==> src/rtl/mdu_pkg.sv <==
// mdu_hilo shared definitions: op encodings, FSM states, iteration count.
// Divide support is built only when MDU_DIV_EN is defined.
package mdu_pkg;

  localparam int MDU_ITER = 32;
  localparam int CNT_W    = $clog2(MDU_ITER);

  localparam logic [2:0] OP_MULT  = 3'd0;
  localparam logic [2:0] OP_MULTU = 3'd1;
  localparam logic [2:0] OP_DIV   = 3'd2;
  localparam logic [2:0] OP_DIVU  = 3'd3;
  localparam logic [2:0] OP_MTHI  = 3'd4;
  localparam logic [2:0] OP_MTLO  = 3'd5;

  localparam logic [1:0] S_IDLE = 2'd0;
  localparam logic [1:0] S_RUN  = 2'd1;
  localparam logic [1:0] S_FIX  = 2'd2;

  typedef enum logic {
    MODE_MUL = 1'b0,
    MODE_DIV = 1'b1
  } mode_e;

endpackage

==> src/rtl/mdu_step.sv <==
// One radix-2 iteration: shift-add multiply or restoring divide step.
// The divide path exists only when MDU_DIV_EN is defined.
module mdu_step
  import mdu_pkg::*;
#(
  parameter int W = 32
) (
  input  logic [2*W-1:0] work_i,
  input  logic [W-1:0]   opnd_i,
  input  mode_e          mode_i,
  output logic [2*W-1:0] work_o
);

  logic [W:0]     sum;
  logic [2*W-1:0] mul_nxt;

  // upper half accumulates, lower half holds remaining multiplier bits
  always_comb begin
    sum     = {1'b0, work_i[2*W-1:W]}
            + (work_i[0] ? {1'b0, opnd_i} : '0);
    mul_nxt = {sum, work_i[W-1:1]};
  end

`ifdef MDU_DIV_EN
  logic [W:0]     rem;
  logic [W:0]     dif;
  logic           ge;
  logic [2*W-1:0] div_nxt;

  // upper half is the partial remainder, lower half dividend/quotient
  always_comb begin
    rem     = work_i[2*W-1:W-1];
    ge      = (rem >= {1'b0, opnd_i});
    dif     = rem - {1'b0, opnd_i};
    div_nxt = {(ge ? dif[W-1:0] : rem[W-1:0]),
               work_i[W-2:0], ge};
  end

  assign work_o = (mode_i == MODE_DIV) ? div_nxt : mul_nxt;
`else
  logic unused_mode;
  assign unused_mode = mode_i;
  assign work_o      = mul_nxt;
`endif

endmodule

==> src/rtl/mdu_hilo.sv <==
// Iterative multiply/divide unit with HI/LO registers, 33-cycle latency.
// Define MDU_DIV_EN to build DIV/DIVU; otherwise they are ignored.
module mdu_hilo
  import mdu_pkg::*;
#(
  parameter int WIDTH = 32
) (
  input  logic             clk,
  input  logic             rst_n,
  input  logic             start,
  input  logic [2:0]       op,
  input  logic [WIDTH-1:0] rs_val,
  input  logic [WIDTH-1:0] rt_val,
  output logic             busy,
  output logic             done,
  output logic [WIDTH-1:0] hi,
  output logic [WIDTH-1:0] lo
);

  localparam int W = WIDTH;

  logic [1:0]       state_q, state_d;
  logic [CNT_W-1:0] cnt_q, cnt_d;
  logic [2*W-1:0]   work_q, work_d;
  logic [2*W-1:0]   step_w, res_w;
  logic [W-1:0]     opnd_q, opnd_d;
  logic [W-1:0]     hi_q, hi_d;
  logic [W-1:0]     lo_q, lo_d;
  logic [W-1:0]     rs_mag, rt_mag;
  logic [W-1:0]     rem_w, quo_w;
  mode_e            mode_q, mode_d;
  logic             neg_lo_q, neg_lo_d;
  logic             neg_hi_q, neg_hi_d;
  logic             busy_q, busy_d;
  logic             done_q, done_d;
  logic             sgn_op;

  mdu_step #(.W(W)) u_step (
    .work_i (work_q),
    .opnd_i (opnd_q),
    .mode_i (mode_q),
    .work_o (step_w)
  );

  always_comb begin
    sgn_op = (op == OP_MULT) || (op == OP_DIV);
    rs_mag = (sgn_op && rs_val[W-1]) ? -rs_val : rs_val;
    rt_mag = (sgn_op && rt_val[W-1]) ? -rt_val : rt_val;
    res_w  = neg_lo_q ? -work_q : work_q;
    rem_w  = neg_hi_q ? -work_q[2*W-1:W] : work_q[2*W-1:W];
    quo_w  = neg_lo_q ? -work_q[W-1:0] : work_q[W-1:0];
  end

  always_comb begin
    state_d  = state_q;
    cnt_d    = cnt_q;
    work_d   = work_q;
    opnd_d   = opnd_q;
    mode_d   = mode_q;
    neg_lo_d = neg_lo_q;
    neg_hi_d = neg_hi_q;
    busy_d   = busy_q;
    hi_d     = hi_q;
    lo_d     = lo_q;
    done_d   = 1'b0;
    unique case (state_q)
      S_IDLE: begin
        if (start && !busy_q) begin
          unique case (op)
            OP_MTHI: hi_d = rs_val;
            OP_MTLO: lo_d = rs_val;
            OP_MULT, OP_MULTU: begin
              work_d   = {{W{1'b0}}, rt_mag};
              opnd_d   = rs_mag;
              mode_d   = MODE_MUL;
              neg_lo_d = sgn_op && (rs_val[W-1] ^ rt_val[W-1]);
              neg_hi_d = 1'b0;
              cnt_d    = '0;
              busy_d   = 1'b1;
              state_d  = S_RUN;
            end
`ifdef MDU_DIV_EN
            OP_DIV, OP_DIVU: begin
              work_d   = {{W{1'b0}}, rs_mag};
              opnd_d   = rt_mag;
              mode_d   = MODE_DIV;
              // zero divisor: all-ones quotient stays unnegated
              neg_lo_d = sgn_op && (rs_val[W-1] ^ rt_val[W-1])
                       && (rt_val != '0);
              neg_hi_d = sgn_op && rs_val[W-1];
              cnt_d    = '0;
              busy_d   = 1'b1;
              state_d  = S_RUN;
            end
`endif
            default: ;
          endcase
        end
      end
      S_RUN: begin
        work_d = step_w;
        cnt_d  = cnt_q + 1'b1;
        if (cnt_q == CNT_W'(MDU_ITER - 1)) begin
          state_d = S_FIX;
        end
      end
      S_FIX: begin
        if (mode_q == MODE_DIV) begin
          hi_d = rem_w;
          lo_d = quo_w;
        end else begin
          hi_d = res_w[2*W-1:W];
          lo_d = res_w[W-1:0];
        end
        done_d  = 1'b1;
        busy_d  = 1'b0;
        cnt_d   = '0;
        state_d = S_IDLE;
      end
      default: state_d = S_IDLE;
    endcase
  end

  always_ff @(posedge clk or negedge rst_n) begin
    if (!rst_n) begin
      state_q  <= S_IDLE;
      cnt_q    <= '0;
      work_q   <= '0;
      opnd_q   <= '0;
      mode_q   <= MODE_MUL;
      neg_lo_q <= 1'b0;
      neg_hi_q <= 1'b0;
      busy_q   <= 1'b0;
      done_q   <= 1'b0;
      hi_q     <= '0;
      lo_q     <= '0;
    end else begin
      state_q  <= state_d;
      cnt_q    <= cnt_d;
      work_q   <= work_d;
      opnd_q   <= opnd_d;
      mode_q   <= mode_d;
      neg_lo_q <= neg_lo_d;
      neg_hi_q <= neg_hi_d;
      busy_q   <= busy_d;
      done_q   <= done_d;
      hi_q     <= hi_d;
      lo_q     <= lo_d;
    end
  end

  assign busy = busy_q;
  assign done = done_q;
  assign hi   = hi_q;
  assign lo   = lo_q;

endmodule
==> config.mk <==
export PLATFORM = asap7
export DESIGN_NAME = mdu_hilo
export DESIGN_NICKNAME = d
export VERILOG_FILES = /design/src/rtl/mdu_pkg.sv /design/src/rtl/mdu_step.sv /design/src/rtl/mdu_hilo.sv
export SDC_FILE = /design/constraint.sdc
export NUM_CORES = 1
export LEC_CHECK = 0
export ABC_AREA = 1
export BUFFER_PORTS_ARGS = -buffer_cell BUFx2_ASAP7_75t_R
export CAP_MARGIN = 30
export CORE_ASPECT_RATIO = 0.5
export CORE_MARGIN = 1
export CORE_UTILIZATION = 57
export CORNER = TC
export CTS_BUF_LIST = BUFx8_ASAP7_75t_R
export CTS_CLUSTER_SIZE = 12
export DETAILED_ROUTE_END_ITERATION = 10
export PLACE_DENSITY = 0.81
export SLEW_MARGIN = 20
export SYNTH_ARGS = -nofsm -noshare
export SYNTH_HDL_FRONTEND = slang
export SYNTH_HIERARCHICAL = 1
export SYNTH_MINIMUM_KEEP_SIZE = 0
export SYNTH_SLANG_ARGS = --single-unit
==> constraint.sdc <==
# times in ps, capacitances in fF
create_clock -name clk -period 640 [get_ports clk]
set_clock_uncertainty 10 [all_clocks]
set_input_delay 64 -clock clk [delete_from_list [all_inputs] [get_ports clk]]
set_output_delay 64 -clock clk [all_outputs]
set_load 2 [all_outputs]
== Word-level counts from Yosys, hierarchy flattened ==
Index checks and enable logic that the tools add are counted.
Storage, ports and cells
  register bits: 170
  logic and storage cells: 70
  output and inout bits: 66
Operators by class
  equal/unequal tests: 12
  multiplexer cells: 24
  reduce and logical (&&, ||, !) cells: 19
  add/subtract/negate cells: 5
  bitwise logic cells: 1
Operators by type and width (number)
  $mux 32: 7
  $mux 64: 3
  $pmux 32 s2: 2
  $pmux 64 s2: 1
  $neg 32->32: 2
  $neg 64->64: 1
  $add 32x33->33: 1
  $reduce_and 3->1: 7
  $pmux 5 s3: 1
  $mux 5: 2
  $eq 3x3->1 const B: 2
  $mux 2: 3
  $ne 2x1->1 const B: 3
  $add 5x1->5 const B: 1
  $eq 5x5->1 const B: 1
  $logic_and 1x1->1: 4
  $ne 2x2->1 const B: 2
  $pmux 2 s2: 1
  $reduce_bool 2->1: 2
  $eq 3x1->1 const B: 1
  $eq 3x2->1 const B: 1
  $logic_not 3->1: 1
  $mux 1: 3
  $reduce_bool 3->1: 1
  other kinds (8): 8

== Longest topological paths before layout ==
Gate-level depths: netlist of run 1.
  word-level depth: 7
  gate-level depth with buffers: 15
  gate-level depth less buffers: 13

== By module ==
The synthesis of run 1 kept the hierarchy.
Modules (own cells, without submodules)
  mdu_hilo: times used 1, cells each 1635, area each 198.215 um2
  mdu_step: times used 1, cells each 627, area each 62.534 um2

== Least setup slack after synthesis of run 1 ==
OpenSTA, ideal clock, no wires.
  path type: reg2reg
  from: register work_q[0]
  to: register work_q[49]
  slack: 212.7 ps
  data arrival time: 394.9 ps
  setup time: 22.4 ps
  data required time: 607.6 ps
  clock period less this slack: 427.3 ps
  cell stages (with the launch flop): 15
  path through: DFFASRHQNx1 > INVx1 > BUFx12f > BUFx12f > BUFx6f > NAND2x1 > FAx1 > NAND3x1 > OAI21x1 > AOI21x1 > OAI21x1 > NAND2x1 > NAND3x1 > NAND2x2 > AO32x1
On the way
  word-level cells in the longest chain between the ends: 3
Ends and longest elaborated chain
  start, declared: RTL line mdu_hilo.sv:24  | logic [2*W-1:0] work_q, work_d;
  start signal, assigned: RTL line mdu_hilo.sv:140  | work_q <= work_d;
  $mux 32: RTL line mdu_step.sv:20  | + (work_i[0] ? {1'b0, opnd_i} : '0);
  $add 32x33->33: RTL line mdu_step.sv:20
  net step_w[49]: RTL line mdu_hilo.sv:25  | logic [2*W-1:0] step_w, res_w;
  $pmux 64 s2: RTL line mdu_hilo.sv:66  | unique case (state_q)
The timed path passes the listed nets, and every way through them passes these cells.
A chain may end at the register's enable or synchronous reset.

== Worst setup path in the final report of run 1 ==
  from: register work_q[0]
  to: register work_q[53]
Same word-level chain as after synthesis.

==> run_results.csv, run 1 <==
group,metric,value,unit
run_status,status,"finished, final reports clean",
placed_design,portBuffers,135,
layout,layout_commonest_cell,"INVx1",
power,fin_total_pwr,2.39,mW
worst_setup_path,critPathMaxFanout,42,
worst_setup_path,r2r_slack,138,ps
placed_design,place_area,272,µm²
sta,finalSetupViolCount,0,
cts,ctsResizeCount,0,
routing,wire_per_inst,2.49,µm
yosys,synth-compound-area-share,0.275,
layout,drive_gt1_frac,0.174,
yosys,netlist_area,261,µm²
hold_path,hold_class,"input port to async pin",
global_routing,overflow,0,
routing,vias,20500,
layout,final_cell_mix,"INVx1 (385), NOR2x1 (314), NAND2x1 (265), AOI21x1 (186), OAI21x1 (175)",
floorplanning,core_area,448,µm²
routing,vias_per_cell,7.78,
routing,first_pass_iters,4,
power,vdd_drop_max,2.83,mV
yosys,synth_flop_cell,"DFFASRHQNx1",
layout,final_area,280,µm²
sta,post-route-min-period,502,ps
global_routing,grt_usage,0.141,
floorplanning,die_area,552,µm²
worst_setup_path,crit_arrival,542,ps
global_routing,grt_pass1_wl,9800,µm
cts,clkLatencyLatePin,72,ps
sta,max-slew-margin-rel,0.280,
sta,rsz0062_at_grt,"no",
layout,fin_cells,2636,
worst_setup_path,crit_slowest_cell,"DFFASRHQNx1",
sta,slew_viol_final,0,
worst_setup_path,timing.critical_path.mode_cell,"AOI21x1",
cts,cts_sinks,170,
power,p_leak,196,nW
yosys,synthSimpleGateAreaFrac,0.321,
sta,timing.final.crit_share,0.785,
layout,fin_nets,2556,
cts,hold_buffers,0,
sta,fmax,1990,MHz
job,max_cap_violations,0,
worst_setup_path,cp.required,680,ps
floorplanning,rows,55,
placed_design,placedCellCount,2600,
cts,cts_setup_buffers,0,
cts,tritoncts,"done",
cts,cts_max_level,4,
sta,fin_ws,138,ps
global_routing,first_global_vias,17800,
yosys,synthCells,2262,
floorplanning,die_y,17.1,µm
yosys,async_flop_share,1.00,
layout,fillers,2390,
placed_design,place.gp.congestion,0.669,
yosys,yosysUniqueCellTypes,44,
placed_design,place.detailed.hpwl,5240,µm
cts,cts_max_path_buffers,2,
cts,cts-buffers-inserted,17,
placed_design,pre_cts_slack,152,ps
routing,finalWirelength,6570,µm
yosys,syn_avg_cell_area,0.115,µm²
layout,diodes,0,
routing,route.antenna.remaining_nets,0,
worst_setup_path,crit_type,"flip-flop to flip-flop",
yosys,yosys_warnings,33,
layout,syn_to_final_growth,7.50,%
floorplanning,die_x,32.2,µm
routing,route.detailed.drc,0,
power,p_per_area,8540,nW/µm²
routing,drt-initial-drc-count,479,
sta,worst_pin_slew,230,ps
worst_setup_path,critPathCaptureType,"flip-flop",
floorplanning,num_io_pins,136,
cts,cts.clk_slew.worst_paths,27,ps
floorplanning,initial_utilization,0.582,
global_routing,grt_max_degree,101,
worst_setup_path,cp-start-kind,"flip-flop",
yosys,synth_seq_area_share,0.247,
worst_setup_path,path_cells,"INVx3 > BUFx6f > AOI21x1 > INVx1 > NAND2x1 > NOR2x1 > NAND2x1 > INVx1 > AOI21x1 > OAI21x1 > AOI21x1 > XOR2x1 > AO32x1",
worst_setup_path,path_buf_inv,4,
worst_setup_path,cpPeakStageDelay,86,ps
yosys,yosys_register_bits,170,
yosys,synth_comb_area_leader,"simple AND/OR/NAND/NOR gates",
cts,clock-root-buffer,"BUFx8",
yosys,synth-xor-area-share,0.0443,
worst_setup_path,crit_family,"compound AO/OA/AOI/OAI gates",
yosys,synthAdderAreaFrac,0.000783,
sta,setup_tns,0,ps
sta,hold_violations,0,
stage by stage:
step / hold slack, ps / util
after floorplan: 32.8 / -
after global placement: 46.8 / 0.607
after detailed placement: 47.0 / 0.607
after CTS: 11.6 / 0.623
after global routing: 5.11 / 0.625
final: 5.47 / 0.625
registers in the layout (all words and copies together) (netlist names):
name,count
work_q,64
lo,32
hi,32
neg_lo_q,1
opnd_q,32
done,1
state_q,2
cnt_q,5
busy,1
layer usage:
layer | wire, µm | part of all wire | up-vias | global-route usage
M1 | - | - | 7475 | -
M2 | 2160 | 0.33 | 11100 | 0.331
M3 | 3270 | 0.50 | 1750 | 0.289
M4 | 942 | 0.14 | 196 | 0.0398
M5 | 182 | 0.028 | 8 | 0.0280
M6 | 5 | 0.00076 | 2 | 0
M7 | 9 | 0.0014 | - | 0.00172
kinds of logic (layout without fill, tap and decap cells):
group | count (synthesis) | count (layout)
XOR/XNOR | 71 | 71
other | 2 | 170
flip-flops | 170 | 170
AO/OA/AOI/OAI | 650 | 650
adder cells (fa/ha/maj) | 1 | 1
AND/OR/NAND/NOR | 849 | 849
buffers and inverters | 519 | 587
final timing paths:
path | startpoint | end | cells past startpoint
worst max-delay path | work_q[0]$_DFFE_PN0P_ | work_q[53]$_DFFE_PN0P_ | 13
worst min-delay path | rst_n | state_q[1]$_DFFE_PN0P_ | 2
worst max register to register | work_q[0]$_DFFE_PN0P_ | work_q[53]$_DFFE_PN0P_ | 13
worst min register to register | opnd_q[3]$_DFFE_PN0P_ | opnd_q[3]$_DFFE_PN0P_ | 1
max in group asynchronous | rst_n | work_q[57]$_DFFE_PN0P_ | 4
min in group clk | rs_val[21] | opnd_q[21]$_DFFE_PN0P_ | 3
report_power, final:
part,leakage [nW],switching [mW],internal [mW]
clock network,6.69,0.155,0.110
registers,29.5,0.156,0.495
logic,160,0.952,0.526
layout make-up:
cell class / instances / area, µm² / share of cell area
clock buffers: 17 / 2.97 / 0.0106
tie cells: 170 / 7.44 / 0.0265
clock inverters: 15 / 3.88 / 0.0138
well taps: 138 / 4.02 / 0.0144
repair buffers: 155 / 12.6 / 0.0448
multi-input cells: 1571 / 167 / 0.597
flip-flops and latches: 170 / 64.4 / 0.230
inverters: 400 / 17.7 / 0.0633
cell usage after synthesis, drive strengths merged, types with 33 or more instances:
master	n	area, µm²
NOR2	330	29.8
AND2	57	5.04
XOR2	64	10.4
OA21	51	5.21
NAND2	296	27.7
DFFASRHQN	170	64.4
AND3	35	3.06
AO32	33	3.85
INV	400	17.7
AOI21	186	21.7
BUF	119	11.3
OAI21	175	20.4
AO21	157	13.7
NAND3	62	10.6
Power figures use the tool's default switching activity.
==> inputs of run 2 (changes only) <==
Settings changed: ABC_AREA 1 to 0, PLACE_DENSITY 0.81 to 0.84.
Clock period 640 ps to 450 ps, I/O delays scaled along.
==> run_results.csv, run 2 <==
group,metric,value,unit
worst_setup_path,reg2reg_from,"work_q[0]$_DFFE_PN0P_",
sta,max-slew-margin-rel,0.331,
yosys,syn_avg_cell_area,0.126,µm²
yosys,synth_top_cell_by_area,"DFFASRHQNx1",
yosys,synth_flop_cell,"DFFASRHQNx1",
global_routing,grt_usage,0.143,
yosys,netlist_area,240,µm²
cts,cts_max_path_buffers,2,
hold_path,hold_end,"opnd_q[24]$_DFFE_PN0P_",
layout,syn_to_final_growth,9.06,%
yosys,yosys_register_bits,170,
placed_design,portBuffers,135,
sta,timing.final.crit_share,1.03,
floorplanning,die_area,512,µm²
routing,drt-initial-drc-count,727,
layout,drive_gt1_frac,0.386,
yosys,yosysUniqueCellTypes,54,
yosys,async_flop_share,1.00,
cts,cts_max_level,4,
cts,cts.clk_slew.worst_paths,21,ps
layout,final_cell_mix,"INVx1 (236), AO21x1 (185), DFFASRHQNx1 (170), TIEHIx1 (170), XNOR2x2 (141)",
global_routing,grt_pass1_wl,9260,µm
sta,hold_violations,0,
worst_setup_path,crit_type,"flip-flop to flip-flop",
sta,fmax,2160,MHz
global_routing,grt_max_degree,78,
run_status,status,"complete, but fails checks",
yosys,synthCells,1907,
worst_setup_path,crit_arrival,499,ps
floorplanning,num_io_pins,136,
yosys,synth_seq_area_share,0.269,
routing,vias,20200,
routing,finalWirelength,6260,µm
worst_setup_path,cp.required,487,ps
layout,largest_reg_flops,64,
sta,fin_ws,-12.2,ps
routing,route.antenna.remaining_nets,0,
routing,first_pass_iters,4,
cts,cts_sinks,170,
worst_setup_path,path_cells,"INVx6 > AND3x1 > INVx1 > FAx1 > OA221x2 > AO221x1 > OA31x2 > OA211x2 > OA221x2 > OR2x2 > XNOR2x2 > AO32x1",
power,vdd_drop_max,4.99,mV
worst_setup_path,ff2ff_path_depth,12,
cts,clock-root-buffer,"BUFx8",
yosys,yosys.cell_count.top_type,"INVx1",
layout,diodes,0,
power,p_leak,202,nW
job,max_cap_violations,0,
worst_setup_path,critPathCaptureType,"flip-flop",
run_status,violations,"negative setup slack",
placed_design,place.detailed.hpwl,4740,µm
hold_path,hp-start,"rs_val[24]",
yosys,synth_top_area_frac,0.269,
routing,wire_per_inst,2.74,µm
cts,clkLatencyLatePin,72,ps
routing,route.detailed.drc,0,
hold_path,hold_class,"input port to flip-flop",
sta,worst_pin_slew,214,ps
yosys,yosys_warnings,33,
global_routing,first_global_vias,17000,
sta,slew_viol_final,0,
routing,vias_per_cell,8.83,
worst_setup_path,cpPeakStageDelay,77,ps
layout,largest-register,"work_q",
sta,rsz0062_at_grt,"yes",
global_routing,overflow,0,
worst_setup_path,r2r-end,"work_q[51]$_DFFE_PN0P_",
layout,fin_nets,2212,
layout,fin_cells,2286,
worst_setup_path,crit_slowest_cell,"DFFASRHQNx1",
hold_path,worstHoldPathCells,3,
worst_setup_path,r2r_slack,-12,ps
placed_design,place.gp.congestion,0.665,
placed_design,placedCellCount,2246,
floorplanning,die_x,31.0,µm
floorplanning,die_y,16.5,µm
layout,layout_commonest_cell,"INVx1",
yosys,synth_area_leaders,"DFFASRHQNx1 (27%), XNOR2x2 (9.4%), AO21x1 (6.8%), OA21x2 (4.9%), BUFx2 (4.4%)",
cts,tritoncts,"done",
floorplanning,rows,53,
placed_design,pre_cts_slack,-7.68,ps
cts,cts-buffers-inserted,17,
sta,finalSetupViolCount,7,
yosys,synth_commonest_cells,"INVx1 (238), AO21x1 (185), DFFASRHQNx1 (170)",
worst_setup_path,cp-start-kind,"flip-flop",
worst_setup_path,timing.critical_path.mode_cell,"OA221x2",
floorplanning,core_area,414,µm²
sta,post-route-min-period,462,ps
worst_setup_path,critPathMaxFanout,4,
power,p_per_area,15200,nW/µm²
floorplanning,initial_utilization,0.579,
==> run 2: changes by cell type after synthesis, sizes merged, moves of 139 or more <==
| cell | previous run | this run |
|---|---|---|
| NAND2 | 296 | 69 |
| INV | 400 | 239 |
| OAI21 | 175 | 32 |
| AOI21 | 186 | 37 |
| NOR2 | 330 | 18 |
| XNOR2 | 7 | 146 |
==> run 2: kinds of logic (layout without fill, tap and decap cells) <==
| group | after synthesis | in the layout | synth area share |
|---|---|---|---|
| AO/OA/AOI/OAI | 584 | 584 | 0.278 |
| XOR/XNOR | 199 | 199 | 0.133 |
| adder cells (fa/ha/maj) | 8 | 8 | 0.00468 |
| buffers and inverters | 411 | 489 | 0.102 |
| flip-flops | 170 | 170 | 0.269 |
| other | 2 | 170 | 0.000365 |
| AND/OR/NAND/NOR | 533 | 533 | 0.213 |
==> run 2: timing repair <==
action,4_1_cts,5_1_grt
hold buffers,3,0
endpoints found under the setup margin,7,12
setup buffers,2,4
pin swaps,5,11
endpoints found under the hold margin,12,0
resized for setup,1,9
==> run 2: worst max path at each step <==
stage / startpoint / to / slack (ps)
after floorplan: work_q[0]$_DFFE_PN0P_ / work_q[51]$_DFFE_PN0P_ / -79
after global placement: work_q[0]$_DFFE_PN0P_ / work_q[51]$_DFFE_PN0P_ / -3
after detailed placement: work_q[0]$_DFFE_PN0P_ / work_q[51]$_DFFE_PN0P_ / -8
after CTS: work_q[0]$_DFFE_PN0P_ / work_q[51]$_DFFE_PN0P_ / -3
after global routing: work_q[0]$_DFFE_PN0P_ / work_q[61]$_DFFE_PN0P_ / -16
final: work_q[0]$_DFFE_PN0P_ / work_q[51]$_DFFE_PN0P_ / -12
==> run 2: area by class of cell <==
type / count / area, µm²
clock buffer: 17 / 2.97
clock inverter: 14 / 2.97
fill: 2031 / 153
inverter: 239 / 10.6
multi-input combinational: 1324 / 151
sequential: 170 / 64.4
tap: 133 / 3.88
tie: 170 / 7.44
timing repair buffer: 219 / 18.0
==> run 2: where the power goes <==
part,switching [mW],internal (mW)
Clock,0.209,0.154
Combinational,1.37,1.35
Sequential,0.158,0.732
Total,1.74,2.24
==> run 2: worst max-delay path, delay by kind of cell (launching register included) <==
family	cells	cell delay, ps
xor+xnor	1	28
flops	1	77
buf+inv	2	26
simple gates	2	44
compound gates	6	218
fa+ha+maj	1	33
==> run 2: through the flow <==
step / cell area [µm²] / hold slack (ps) / total power [mW] / TNS, ps / util
after CTS: 261 / 0.338 / 3.92 / -5.10 / 0.629
final: 261 / 2.15 / 3.98 / -47.5 / 0.631
after floorplan: 248 / 13.8 / 3.21 / -841 / -
after global routing: 261 / 2.14 / 4.08 / -92.4 / 0.631
after detailed placement: 254 / 55.5 / 3.55 / -19.1 / 0.614
after global placement: 254 / 54.1 / 3.53 / -4.99 / 0.614
==> run 2: per-layer routing <==
| metal | vias up | global-route usage | wire, µm |
|---|---|---|---|
| M1 | 7089 | - | - |
| M7 | - | 0 | 1 |
| M5 | 8 | 0.0276 | 176 |
| M2 | 10800 | 0.335 | 1930 |
| M3 | 2051 | 0.298 | 3120 |
| M4 | 190 | 0.0383 | 1040 |
| M6 | 2 | 0 | 2 |
